## config.mk

```make
export PLATFORM = asap7
export DESIGN_NAME = lock_sequence_controller
export DESIGN_NICKNAME = d
export VERILOG_FILES = /design/src/rtl/lock_sequence_controller.sv
export SDC_FILE = /design/constraint.sdc
export NUM_CORES = 1
export LEC_CHECK = 0
export ABC_AREA = 1
export BUFFER_PORTS_ARGS = -buffer_cell BUFx4_ASAP7_75t_R
export CAP_MARGIN = 20
export CORE_ASPECT_RATIO = 1.75
export CORE_UTILIZATION = 54
export CORNER = TC
export CTS_CLUSTER_SIZE = 30
export DETAILED_ROUTE_END_ITERATION = 10
export PLACE_DENSITY = 0.86
export SLEW_MARGIN = 20
export SYNTH_ARGS = -nofsm -noshare
export SYNTH_HDL_FRONTEND = slang
export SYNTH_SLANG_ARGS = --single-unit
```

## constraint.sdc

```tcl
# times in ps, capacitances in fF
create_clock -name clk -period 243 [get_ports clk]
set_input_delay 12.15 -clock clk [delete_from_list [all_inputs] [get_ports clk]]
set_output_delay 12.15 -clock clk [all_outputs]
set_load 0.5 [all_outputs]
```

## src/rtl/lock_sequence_controller.sv

```systemverilog
// Keypad code-lock sequencer: assembles CODE_LEN-digit attempts, checks them against a
// programmable stored code, and runs the unlock window, failure count, lockout and re-program flow.
module lock_sequence_controller #(
  parameter int                            DIGIT_W        = 3,
  parameter int                            CODE_LEN       = 3,
  parameter logic [DIGIT_W*CODE_LEN-1:0]   DEFAULT_CODE   = 9'b011_111_101,
  parameter int                            MAX_FAILS      = 3,
  parameter int                            UNLOCK_CYCLES  = 8,
  parameter int                            LOCKOUT_CYCLES = 16,
  parameter int                            TIMEOUT_CYCLES = 32
) (
  input  logic                                clk,
  input  logic                                reset,
  input  logic                                digit_valid,
  input  logic [DIGIT_W-1:0]                  digit,
  input  logic                                prog_req,
  output logic                                unlocked,
  output logic                                locked_out,
  output logic                                fail_pulse,
  output logic [$clog2(MAX_FAILS+1)-1:0]      fail_count,
  output logic                                prog_active,
  output logic [$clog2(CODE_LEN+1)-1:0]       entry_count
);

  localparam int CODE_W  = DIGIT_W * CODE_LEN;
  localparam int FC_W    = $clog2(MAX_FAILS + 1);
  localparam int EC_W    = $clog2(CODE_LEN + 1);
  localparam int TMR_MAX = (TIMEOUT_CYCLES > UNLOCK_CYCLES)
                         ? ((TIMEOUT_CYCLES > LOCKOUT_CYCLES) ? TIMEOUT_CYCLES : LOCKOUT_CYCLES)
                         : ((UNLOCK_CYCLES > LOCKOUT_CYCLES) ? UNLOCK_CYCLES : LOCKOUT_CYCLES);
  localparam int TMR_W   = $clog2(TMR_MAX + 1);

  typedef enum logic [2:0] {
    S_IDLE     = 3'd0,
    S_ENTRY    = 3'd1,
    S_UNLOCKED = 3'd2,
    S_PROG     = 3'd3,
    S_LOCKOUT  = 3'd4
  } state_t;

  state_t            state_q, state_d;
  logic [TMR_W-1:0]  tmr_q, tmr_d;
  logic [EC_W-1:0]   ec_q, ec_d;
  logic [FC_W-1:0]   fc_q, fc_d;
  logic              fp_q, fp_d;
  logic [CODE_W-1:0] shift_q, shift_d;
  logic [CODE_W-1:0] code_q, code_d;

  logic [CODE_W-1:0] shift_nxt;
  logic [TMR_W-1:0]  tmr_inc;
  logic [EC_W-1:0]   ec_inc;
  logic [FC_W-1:0]   fc_inc;
  logic              last_digit, timeout, fail_last;

  // One shift register serves as both the attempt buffer and the programming shadow.
  assign shift_nxt  = {shift_q[CODE_W-DIGIT_W-1:0], digit};
  assign tmr_inc    = (tmr_q == TMR_W'(TMR_MAX))   ? tmr_q : tmr_q + 1'b1;
  assign ec_inc     = (ec_q  == EC_W'(CODE_LEN))   ? ec_q  : ec_q  + 1'b1;
  assign fc_inc     = (fc_q  == FC_W'(MAX_FAILS))  ? fc_q  : fc_q  + 1'b1;
  assign last_digit = (ec_q  == EC_W'(CODE_LEN - 1));
  assign timeout    = (tmr_q == TMR_W'(TIMEOUT_CYCLES - 1));
  assign fail_last  = ((int'(fc_q) + 1) >= MAX_FAILS);

  always_comb begin
    state_d = state_q;
    tmr_d   = tmr_q;
    ec_d    = ec_q;
    fc_d    = fc_q;
    fp_d    = 1'b0;
    shift_d = shift_q;
    code_d  = code_q;
    case (state_q)
      S_IDLE: begin
        tmr_d = '0;
        ec_d  = '0;
        if (digit_valid) begin
          shift_d = shift_nxt;
          ec_d    = EC_W'(1);
          state_d = S_ENTRY;
        end
      end
      S_ENTRY: begin
        if (digit_valid) begin
          shift_d = shift_nxt;
          tmr_d   = '0;
          if (last_digit) begin
            ec_d = '0;
            if (shift_nxt == code_q) begin
              fc_d    = '0;
              state_d = S_UNLOCKED;
            end else begin
              fp_d = 1'b1;
              if (fail_last) begin
                fc_d    = FC_W'(MAX_FAILS);
                state_d = S_LOCKOUT;
              end else begin
                fc_d    = fc_inc;
                state_d = S_IDLE;
              end
            end
          end else begin
            ec_d = ec_inc;
          end
        end else if (timeout) begin
          tmr_d   = '0;
          ec_d    = '0;
          state_d = S_IDLE;
        end else begin
          tmr_d = tmr_inc;
        end
      end
      S_UNLOCKED: begin
        if (prog_req) begin
          tmr_d   = '0;
          ec_d    = '0;
          state_d = S_PROG;
        end else if (tmr_q == TMR_W'(UNLOCK_CYCLES - 1)) begin
          tmr_d   = '0;
          state_d = S_IDLE;
        end else begin
          tmr_d = tmr_inc;
        end
      end
      S_PROG: begin
        if (digit_valid) begin
          shift_d = shift_nxt;
          tmr_d   = '0;
          if (last_digit) begin
            ec_d    = '0;
            code_d  = shift_nxt;
            state_d = S_IDLE;
          end else begin
            ec_d = ec_inc;
          end
        end else if (timeout) begin
          tmr_d   = '0;
          ec_d    = '0;
          state_d = S_IDLE;
        end else begin
          tmr_d = tmr_inc;
        end
      end
      S_LOCKOUT: begin
        if (tmr_q == TMR_W'(LOCKOUT_CYCLES - 1)) begin
          tmr_d   = '0;
          fc_d    = '0;
          state_d = S_IDLE;
        end else begin
          tmr_d = tmr_inc;
        end
      end
      default: begin
        tmr_d   = '0;
        ec_d    = '0;
        state_d = S_IDLE;
      end
    endcase
  end

  always_ff @(posedge clk or negedge reset) begin
    if (!reset) begin
      state_q <= S_IDLE;
      tmr_q   <= '0;
      ec_q    <= '0;
      fc_q    <= '0;
      fp_q    <= 1'b0;
      shift_q <= '0;
      code_q  <= DEFAULT_CODE;
    end else begin
      state_q <= state_d;
      tmr_q   <= tmr_d;
      ec_q    <= ec_d;
      fc_q    <= fc_d;
      fp_q    <= fp_d;
      shift_q <= shift_d;
      code_q  <= code_d;
    end
  end

  assign unlocked    = (state_q == S_UNLOCKED);
  assign locked_out  = (state_q == S_LOCKOUT);
  assign prog_active = (state_q == S_PROG);
  assign fail_pulse  = fp_q;
  assign fail_count  = fc_q;
  assign entry_count = ec_q;

endmodule

```

==> results_dict.tcl, run 1 <==
set metrics [dict create \
    outcome "complete, but fails checks" \
    failed_checks "setup timing" \
    cts_buffer_depth 2 \
    dr.pass1.iters 3 \
    finalMaxSlewViolations 0 \
    io_buffer_count 14 \
    wl_m4_microns 18 \
    clock_power_share_pct 17.6 \
    min_path_type "in2reg" \
    final_antenna_net_count 0 \
    die-area_sq_um 87.04 \
    seqPwrFrac_pct 31.8 \
    cellLeakagePower_nw 28.45 \
    cpMaxStageDelayCell "DFFASRHQNx1" \
    ys_types 33 \
    drive_gt1_share_pct 38.32 \
    grt-ovfl-total 0 \
    drc 0 \
    synthesis.instances 203 \
    htreeDepth 2 \
    endpoint_kind "flop" \
    vias_per_cell 5.523 \
    start_util_pct 55.36 \
    antennaDiodeCount 0 \
    skew_ps 4.840 \
    ioPinCount 15 \
    fin_area_sq_um 35.76 \
    coreArea_sq_um 51.54 \
    tightestPinTransition_ps 140.9 \
    path_cells "BUFx3 -> NOR2x2 -> NAND2x1 -> AO21x2 -> INVx1 -> AO21x1 -> OAI21x1 -> NAND2x2" \
    dr_total_vias 1900 \
    peakVddDrop_mv 6.517 \
    slowest_delay_ps 82 \
    drv_cap 0 \
    ff2ff_setup_slack_ps -5 \
    p_per_area_nw_per_um2 14510 \
    hpwlAfterDp_microns 379.1 \
    cts-root-buf "BUFx2" \
    tns_ps -20.74 \
    period_needed_ps 248.2 \
    numCtsBuffers 5 \
    die_w_microns 7.494 \
    m3WireLength_microns 315 \
    synth_area_per_cell_sq_um 0.1406 \
    area_growth_pct 25.35 \
    internal_power_mw 0.3040 \
    fillers 275 \
    post-place-ws_ps -1.194 \
    synth_seq_area_share_pct 38.53 \
    hold_viol_final 0 \
    syn-cell-area_sq_um 28.53 \
    synth-seq-cells 29 \
    grt_pass1_vias 1869 \
    fin_crit_sh_pct 102.1 \
    m2_length_microns 154 \
    numClockSinks 29 \
    place.gp.congestion 0.5166 \
    setup_ws_ps -5.166 \
    rows 35 \
    power_switching_mw 0.2147 \
    clkTransAtPathRegs_ps 30 \
    yosysWarnings 1 \
    start_kind "flop" \
    arrival_ps 286 \
    max_freq_mhz 4030 \
    cts_tree "done" \
    rsz0062_at_grt "true" \
    nets 280 \
    track_usage_pct 7.493 \
    wl_per_cell_microns 1.456 \
    crit_type "reg2reg" \
    die_h_microns 11.62 \
    grt_max_degree 30 \
    drt-initial-drc-count 18 \
    place_area_sq_um 33.62 \
    cp.required_ps 281 \
    critPathMaxFanout 4 \
    clkLatencyLatePin_ps 51 \
    slew_headroom_pct 55.96 \
    routed_wl_microns 501 \
    grt_pass1_wl_microns 846 \
    combPwrFrac_pct 50.6 \
    p_sw_share_pct 41.39 \
    finalSetupViolCount 6 \
]
[synthesized netlist by cell type (all sizes together)]
library cell / count / area, sq um
NOR3: 1 / 0.1604
XOR2: 6 / 0.9623
OA21: 4 / 0.4082
AOI21: 2 / 0.2333
OR3: 3 / 0.2624
NAND3: 5 / 0.9331
AND4: 2 / 0.2041
DFFASRHQN: 29 / 10.99
OAI22: 1 / 0.1458
AOI22: 3 / 0.4374
NAND2: 32 / 3.324
OA211: 3 / 0.3499
AND3: 14 / 1.385
XNOR2: 7 / 1.123
AND2: 6 / 0.5832
TIEHI: 1 / 0.04374
AO21: 17 / 1.502
OAI21: 11 / 1.283
NOR2: 19 / 1.895
OA22: 1 / 0.1458
BUF: 4 / 0.6269
INV: 32 / 1.531
[metrics by stage]
stage / total power [mW] / util [%] / hold slack, ps / cells
floorplan: 0.3607 / - / -14.52 / 231
global placement: 0.4157 / 65.23 / 29.28 / 322
detailed placement: 0.4179 / 65.23 / 29.15 / 322
CTS: 0.5136 / 68.85 / 3.397 / 342
global route: 0.5371 / 69.39 / 2.001 / 344
finish: 0.5188 / 69.39 / 3.930 / 344
[what timing repair did]
| item | 4_1_cts | 5_1_grt |
|---|---|---|
| pin swaps | 4 | 12 |
| hold buffers | 5 | 0 |
| endpoints found under the hold margin | 34 | 0 |
| setup buffers | 7 | 3 |
| gates resized for setup | 5 | 4 |
| endpoints found under the setup margin | 9 | 12 |
[sequential cells by signal, indices dropped and copies added, names as in the netlist]
signal	cells
code_q	9
fail_pulse	1
state_q	3
tmr_q	6
fail_count	2
entry_count	2
shift_q	6
[kinds of logic after synthesis]
logic type | count (synthesis) | share of synthesized area [%]
flops | 29 | 38.53
simple gates | 82 | 30.66
xor+xnor | 13 | 7.307
buf+inv | 36 | 7.563
other cells | 1 | 0.1533
compound gates | 42 | 15.79
[power by group through the flow]
stage                     clock network, mW  logic [mW]  registers, mW
after floorplan                           0       0.189          0.172
after global placement                    0       0.248          0.168
after detailed placement                  0       0.249          0.168
after CTS                            0.0913       0.257          0.165
after global routing                 0.0943       0.275          0.167
final                                0.0914       0.262          0.165
[worst max-delay path, delay by kind of cell (launching register included)]
family                 cells  cell delay [ps]
DFF                        1               82
buffers and inverters      2               44
and+or+nand+nor            3               36
AOI/OAI and AO/OA          3               72
[layer usage]
metal	share of wire [%]	up-vias	global-route usage (%)
M6	0	0	0
M4	3.6	16	1.395
M5	2.4	0	2.530
M7	0	-	0
M3	63	72	18.64
M2	31	1054	13.14
M1	-	758	-
[final cells by class]
type,count,area (sq um),area share [%]
clock inverters,1,0.07290,0.2038
inverters,32,1.560,4.362
multi-input cells,137,15.60,43.62
clock buffers,7,0.6124,1.712
well taps,70,2.041,5.707
tie cells,29,1.268,3.547
repair buffers,39,3.616,10.11
flip-flops and latches,29,10.99,30.74
[cell usage in the layout (no fill, tap or decap), types with 5 or more instances in the layout]
cell and instances:
XOR2x2 6, NAND2x2 10, NOR2x1 15, BUFx4 13, AND3x1 8, BUFx2 11
XNOR2x2 7, OAI21x1 11, AO21x1 16, DFFASRHQNx1 29, TIEHIx1 29, INVx1 24
BUFx3 19, INVx2 5, NAND2x1 22
[worst paths after layout]
kind	startpoint	to	cells past startpoint
worst max-delay path	state_q[0]$_DFFE_PN0P_	entry_count[0]$_DFFE_PN0P_	8
worst min-delay path	digit[0]	shift_q[0]$_DFFE_PN0P_	3
worst max register to register	state_q[0]$_DFFE_PN0P_	entry_count[0]$_DFFE_PN0P_	8
worst min register to register	shift_q[3]$_DFFE_PN0P_	code_q[6]$_DFFE_PN1P_	1
max in group asynchronous	reset	code_q[4]$_DFFE_PN1P_	3
min in group asynchronous	reset	tmr_q[3]$_DFF_PN0_	3
Note: power is estimated with default switching activity, not from simulation.
==> inputs of run 2 (changes only) <==
--- a/config.mk
+++ b/config.mk
@@ -15,4 +15,5 @@
 export DETAILED_ROUTE_END_ITERATION = 10
 export PLACE_DENSITY = 0.86
+export REMOVE_ABC_BUFFERS = 1
 export SLEW_MARGIN = 20
 export SYNTH_ARGS = -nofsm -noshare
==> constraint.sdc (replaced) <==
# times in ps, capacitances in fF
create_clock -name clk -period 243 [get_ports clk]
set_input_delay 12.15 -clock clk [delete_from_list [all_inputs] [get_ports clk]]
set_output_delay 12.15 -clock clk [all_outputs]
set_load 2 [all_outputs]
==> run 2 against run 1 <==
Setup slack better by 0.46 ps. Critical endpoint unchanged. Largest cell class unchanged. Sequential share of layout area is 0.48 points higher. First-iteration DRC count grew to 3.6 times the previous value. Flip-flop and latch count stayed put. The flow still finishes with violations (setup timing). Non-clock buffer count is 4 lower. Register-to-register slack hardly changed. Maximum frequency is 0.18% higher. Routed wire length is 2.0% lower. Utilization is 1.1 points lower. Critical path depth stayed put. Largest power group unchanged.
==> results_dict.tcl, run 2 (synthesis gave the netlist of run 1 again) <==
set metrics [dict create \
    min_path_type "in2reg" \
    drive_gt1_share_pct 36.80 \
    clkLatencyLatePin_ps 50 \
    max_freq_mhz 4037 \
    stdcell_count 339 \
    clock_power_share_pct 16.6 \
    final_core_util_pct 68.32 \
    nets 276 \
    arrival_ps 280 \
    cpMaxStageDelayCell "DFFASRHQNx1" \
    p_sw_share_pct 41.83 \
    post-place-ws_ps -0.4488 \
    drt-initial-drc-count 64 \
    slowest_delay_ps 77 \
    final_cell_mix "29 x DFFASRHQNx1, 29 x TIEHIx1, 23 x INVx1, 22 x NAND2x1, 16 x AO21x1" \
    period_needed_ps 247.7 \
    area_growth_pct 23.40 \
    start_kind "flop" \
    combPwrFrac_pct 51.4 \
    peakVddDrop_mv 6.986 \
    cellLeakagePower_nw 27.51 \
    cp.required_ps 276 \
    numClockSinks 29 \
    clkTransAtPathRegs_ps 27 \
    power_switching_mw 0.2144 \
    design_power_total_mw 0.5125 \
    antennaDiodeCount 0 \
    numCtsBuffers 5 \
    die_w_microns 7.494 \
    start_util_pct 55.36 \
    finalMaxSlewViolations 0 \
    track_usage_pct 7.262 \
    holdWs_ps 5.583 \
    finalSetupViolCount 3 \
    wl_per_cell_microns 1.448 \
    rsz0062_at_grt "true" \
    hold_viol_final 0 \
    grt_max_degree 30 \
    reg_top3 "code_q: 9 flops, shift_q: 6 flops, tmr_q: 6 flops" \
    failed_checks "setup timing" \
    cts_buffer_depth 2 \
    grt-ovfl-total 0 \
    slew_headroom_pct 56.99 \
    drv_cap 0 \
    setup_ws_ps -4.708 \
    critPathMaxFanout 4 \
    die_h_microns 11.62 \
    cp_top_family "flip-flops" \
    final_antenna_net_count 0 \
    path_cells "BUFx3 -> NOR2x2 -> NAND2x1 -> AO21x2 -> INVx1 -> AO21x1 -> OAI21x1 -> NAND2x2" \
    numPlacedInstances 323 \
    drc 0 \
    ioPinCount 15 \
    internal_power_mw 0.2981 \
    coreArea_sq_um 51.54 \
    p_per_area_nw_per_um2 14550 \
    io_buffer_count 14 \
    grt_pass1_wl_microns 828 \
    largest-register "code_q" \
    htreeDepth 2 \
    cts_tree "done" \
    endpoint_kind "flop" \
    seqPwrFrac_pct 32.0 \
    outcome "complete, but fails checks" \
    multi_input_area_sq_um 15.47 \
    place.gp.congestion 0.5380 \
    tightestPinTransition_ps 137.6 \
    routed_wl_microns 491 \
    hpwlAfterDp_microns 390.1 \
    skew_ps 4.182 \
    fin_area_sq_um 35.21 \
    crit_buf_inv 2 \
    tns_ps -10.48 \
    fillers 273 \
    die-area_sq_um 87.04 \
    dr_total_vias 1899 \
    grt_pass1_vias 1904 \
    dr.pass1.iters 2 \
    largest_reg_flops 9 \
    place_area_sq_um 33.71 \
    register_area_sq_um 10.99 \
    crit_type "reg2reg" \
    vias_per_cell 5.602 \
    rows 35 \
    fin_crit_sh_pct 101.9 \
    cts-root-buf "BUFx2" \
]
==> run 2: changes by cell type in the layout (fill, tap and decap cells not counted), sizes merged <==
| cell | before | now |
|---|---|---|
| BUF | 46 | 42 |
| INV | 33 | 32 |
==> run 2: cell type report <==
cell class	count	area share, %
flip-flops and latches	29	31.22
multi-input cells	137	43.93
tie cells	29	3.602
inverters	32	4.472
repair buffers	35	9.234
well taps	70	5.797
clock buffers	7	1.739
==> run 2: worst paths after layout <==
path                                             start                          to  slack, ps  cells past startpoint
worst max-delay path            state_q[0]$_DFFE_PN0P_  entry_count[0]$_DFFE_PN0P_         -5                      8
worst min-delay path                          digit[0]      shift_q[0]$_DFFE_PN0P_          6                      3
worst max register to register  state_q[0]$_DFFE_PN0P_  entry_count[0]$_DFFE_PN0P_         -5                      8
worst min register to register  shift_q[3]$_DFFE_PN0P_       code_q[6]$_DFFE_PN1P_         63                      1
max in group asynchronous                        reset       code_q[3]$_DFFE_PN1P_        157                      3
min in group asynchronous                        reset          tmr_q[1]$_DFF_PN0_         18                      3
==> run 2: timing repair <==
item | in CTS | in global routing
hold buffers | 5 | 0
endpoints found under the setup margin | 5 | 9
setup buffers | 2 | 2
pin swaps | 0 | 9
endpoints found under the hold margin | 34 | 0
gates resized for setup | 1 | 5
==> run 2: power by group through the flow <==
stage | registers (mW) | logic [mW] | clock network (mW)
detailed placement | 0.168 | 0.259 | 0
finish | 0.164 | 0.263 | 0.0852
global placement | 0.167 | 0.257 | 0
CTS | 0.164 | 0.261 | 0.0856
global route | 0.167 | 0.274 | 0.0894
floorplan | 0.175 | 0.188 | 0
==> run 2: tightest hold or removal path, delay by kind of cell <==
kind | cells | cell delay [ps]
buf+inv | 2 | 40
compound gates | 1 | 21
==> run 2: per-layer routing <==
layer | wire, microns | track usage, % | share of wire (%)
M7 | 0 | 0 | 0
M6 | 0 | 0 | 0
M3 | 315 | 18.61 | 64
M2 | 140 | 11.84 | 29
M4 | 21 | 1.674 | 4.3
M5 | 14 | 2.343 | 2.9
==> inputs of run 3 (changes only) <==
==> constraint.sdc (replaced) <==
# times in ps, capacitances in fF
create_clock -name clk -period 243 [get_ports clk]
set_input_delay 72.9 -clock clk [delete_from_list [all_inputs] [get_ports clk]]
set_output_delay 72.9 -clock clk [all_outputs]
set_load 2 [all_outputs]
==> run 3 against run 2 <==
The run still ends with setup timing unresolved. Clock power grew 1%. First-iteration DRC count down 70%. Cell count up 4.4%. Sequential power decreased by 2%. Register-to-register slack worse by 22 ps. Routed wire length grew 6.9%. Die area did not move. Critical path depth fell by 5. Global-route usage increased by 0.51 points. Setup slack got worse by 34 ps. Non-clock buffer count grew 15. Combinational power up 18%. Largest cell class unchanged.
==> results_dict.tcl, run 3 (synthesis gave the netlist of run 1 again) <==
set metrics [dict create \
    cp_top_family "flip-flops" \
    min_path_type "in2async" \
    final_cell_mix "29 x DFFASRHQNx1, 29 x TIEHIx1, 29 x BUFx3, 24 x INVx1, 22 x NAND2x1" \
    grt_pass1_vias 1982 \
    numCtsBuffers 5 \
    slowest_delay_ps 78 \
    path_cells "INVx2 -> AND3x4 -> BUFx6f" \
    antennaDiodeCount 0 \
    failed_checks "setup timing" \
    post-place-ws_ps -8.802 \
    grt-busiest-layer "M3" \
    arrival_ps 209 \
    ctsHoldBuffers 0 \
    grt_use_m2_pct 12.82 \
    cts_buffer_depth 2 \
    place_area_sq_um 34.50 \
    skew_ps 4.420 \
    cellLeakagePower_nw 31.65 \
    cp.required_ps 170 \
    area_growth_pct 30.56 \
    hold_viol_final 0 \
    die_h_microns 11.62 \
    crit_buf_inv 2 \
    io_buffer_count 14 \
    m3WireLength_microns 324 \
    p_per_area_nw_per_um2 14940 \
    largest-register "code_q" \
    die_w_microns 7.494 \
    clkLatencyLatePin_ps 50 \
    rows 35 \
    dr.pass1.iters 2 \
    outcome "complete, but fails checks" \
    period_needed_ps 281.4 \
    wl_m4_microns 28 \
    finalMaxSlewViolations 0 \
    start_util_pct 55.36 \
    fin_crit_sh_pct 115.8 \
    die-area_sq_um 87.04 \
    drt-initial-drc-count 19 \
    ioPinCount 15 \
    endpoint_kind "output pin" \
    htreeDepth 2 \
    tightestPinTransition_ps 87.81 \
    crit_type "reg2out" \
    use_m4_pct 1.627 \
    critPathMaxFanout 4 \
    dr_total_vias 1986 \
    wl_per_cell_microns 1.483 \
    max_freq_mhz 3553 \
    drive_gt1_share_pct 40.14 \
    slew_headroom_pct 72.56 \
    hpwlAfterDp_microns 402.8 \
    vias_per_cell 5.610 \
    final_antenna_net_count 0 \
    nets 291 \
    m2_length_microns 147 \
    track_usage_pct 7.771 \
    routed_wl_microns 525 \
    clkTransAtPathRegs_ps 29 \
    setup_ws_ps -38.42 \
    cpMaxStageDelayCell "DFFASRHQNx1" \
    register_area_sq_um 10.99 \
    grt_use_m3_pct 18.82 \
    place.gp.congestion 0.5295 \
    multi_input_area_sq_um 15.63 \
    rsz0062_at_grt "true" \
    grt_max_degree 30 \
    drc 0 \
    largest_reg_flops 9 \
    grt-ovfl-total 0 \
    coreArea_sq_um 51.54 \
    start_kind "flop" \
    finalSetupViolCount 13 \
    drv_cap 0 \
    numClockSinks 29 \
    cts_tree "done" \
    fillers 254 \
    peakVddDrop_mv 7.517 \
    reg_top3 "code_q: 9 flops, shift_q: 6 flops, tmr_q: 6 flops" \
    fin_area_sq_um 37.25 \
    grt_pass1_wl_microns 873 \
    cts-root-buf "BUFx2" \
]
[run 3: changes by cell type in the layout (fill, tap and decap cells not counted), sizes merged]
cell and change:
INV +1, BUF +14
[run 3: per-stage QoR]
step | setup TNS (ps) | total power, mW | utilization, % | hold slack (ps) | std cells
2_1_floorplan | -34.91 | 0.3626 | - | 46.23 | 227
3_3_place_gp | -18.06 | 0.4280 | 66.93 | 64.50 | 330
3_5_place_dp | -38.98 | 0.4304 | 66.93 | 66.37 | 330
4_1_cts | -204.5 | 0.5345 | 70.47 | 29.48 | 345
5_1_grt | -318.2 | 0.5761 | 72.28 | 24.32 | 354
6_report | -236.6 | 0.5566 | 72.28 | 26.26 | 354
[run 3: final cells by class]
class	count	share of cell area, %
well taps	70	5.479
flip-flops and latches	29	29.51
clock buffers	6	1.448
repair buffers	50	13.78
inverters	32	4.188
multi-input cells	137	41.96
tie cells	29	3.405
clock inverters	1	0.2348
[run 3: path summary, 6_finish.rpt]
path	startpoint	slack, ps	to	depth (start not counted)
setup / recovery	state_q[1]$_DFFE_PN0P_	-38	prog_active	3
setup reg to reg	state_q[0]$_DFFE_PN0P_	-27	entry_count[0]$_DFFE_PN0P_	9
hold reg to reg	code_q[6]$_DFFE_PN1P_	72	code_q[6]$_DFFE_PN1P_	2
max in group asynchronous	reset	159	code_q[6]$_DFFE_PN1P_	1
min in group clk	digit[0]	49	shift_q[0]$_DFFE_PN0P_	2
hold / removal	reset	26	tmr_q[4]$_DFF_PN0_	1
[run 3: metal layers]
metal | share of wire [%] | vias up
M2 | 28 | 1095
M3 | 62 | 90
M4 | 5.3 | 22
M7 | 0 | -
M5 | 4.8 | 0
M1 | - | 779
M6 | 0 | 0
[run 3: where the power goes]
group / internal [mW] / leakage (nW) / switching (mW)
clock network: 0.0366 / 0.682 / 0.0494
registers: 0.138 / 4.67 / 0.0222
logic: 0.153 / 26.3 / 0.158
total: 0.327 / 31.7 / 0.229
[run 3: timing repair]
item,4_1_cts,5_1_grt
setup endpoints to repair,13,18
setup buffers,8,11
pin swaps,10,9
gates resized for setup,13,4
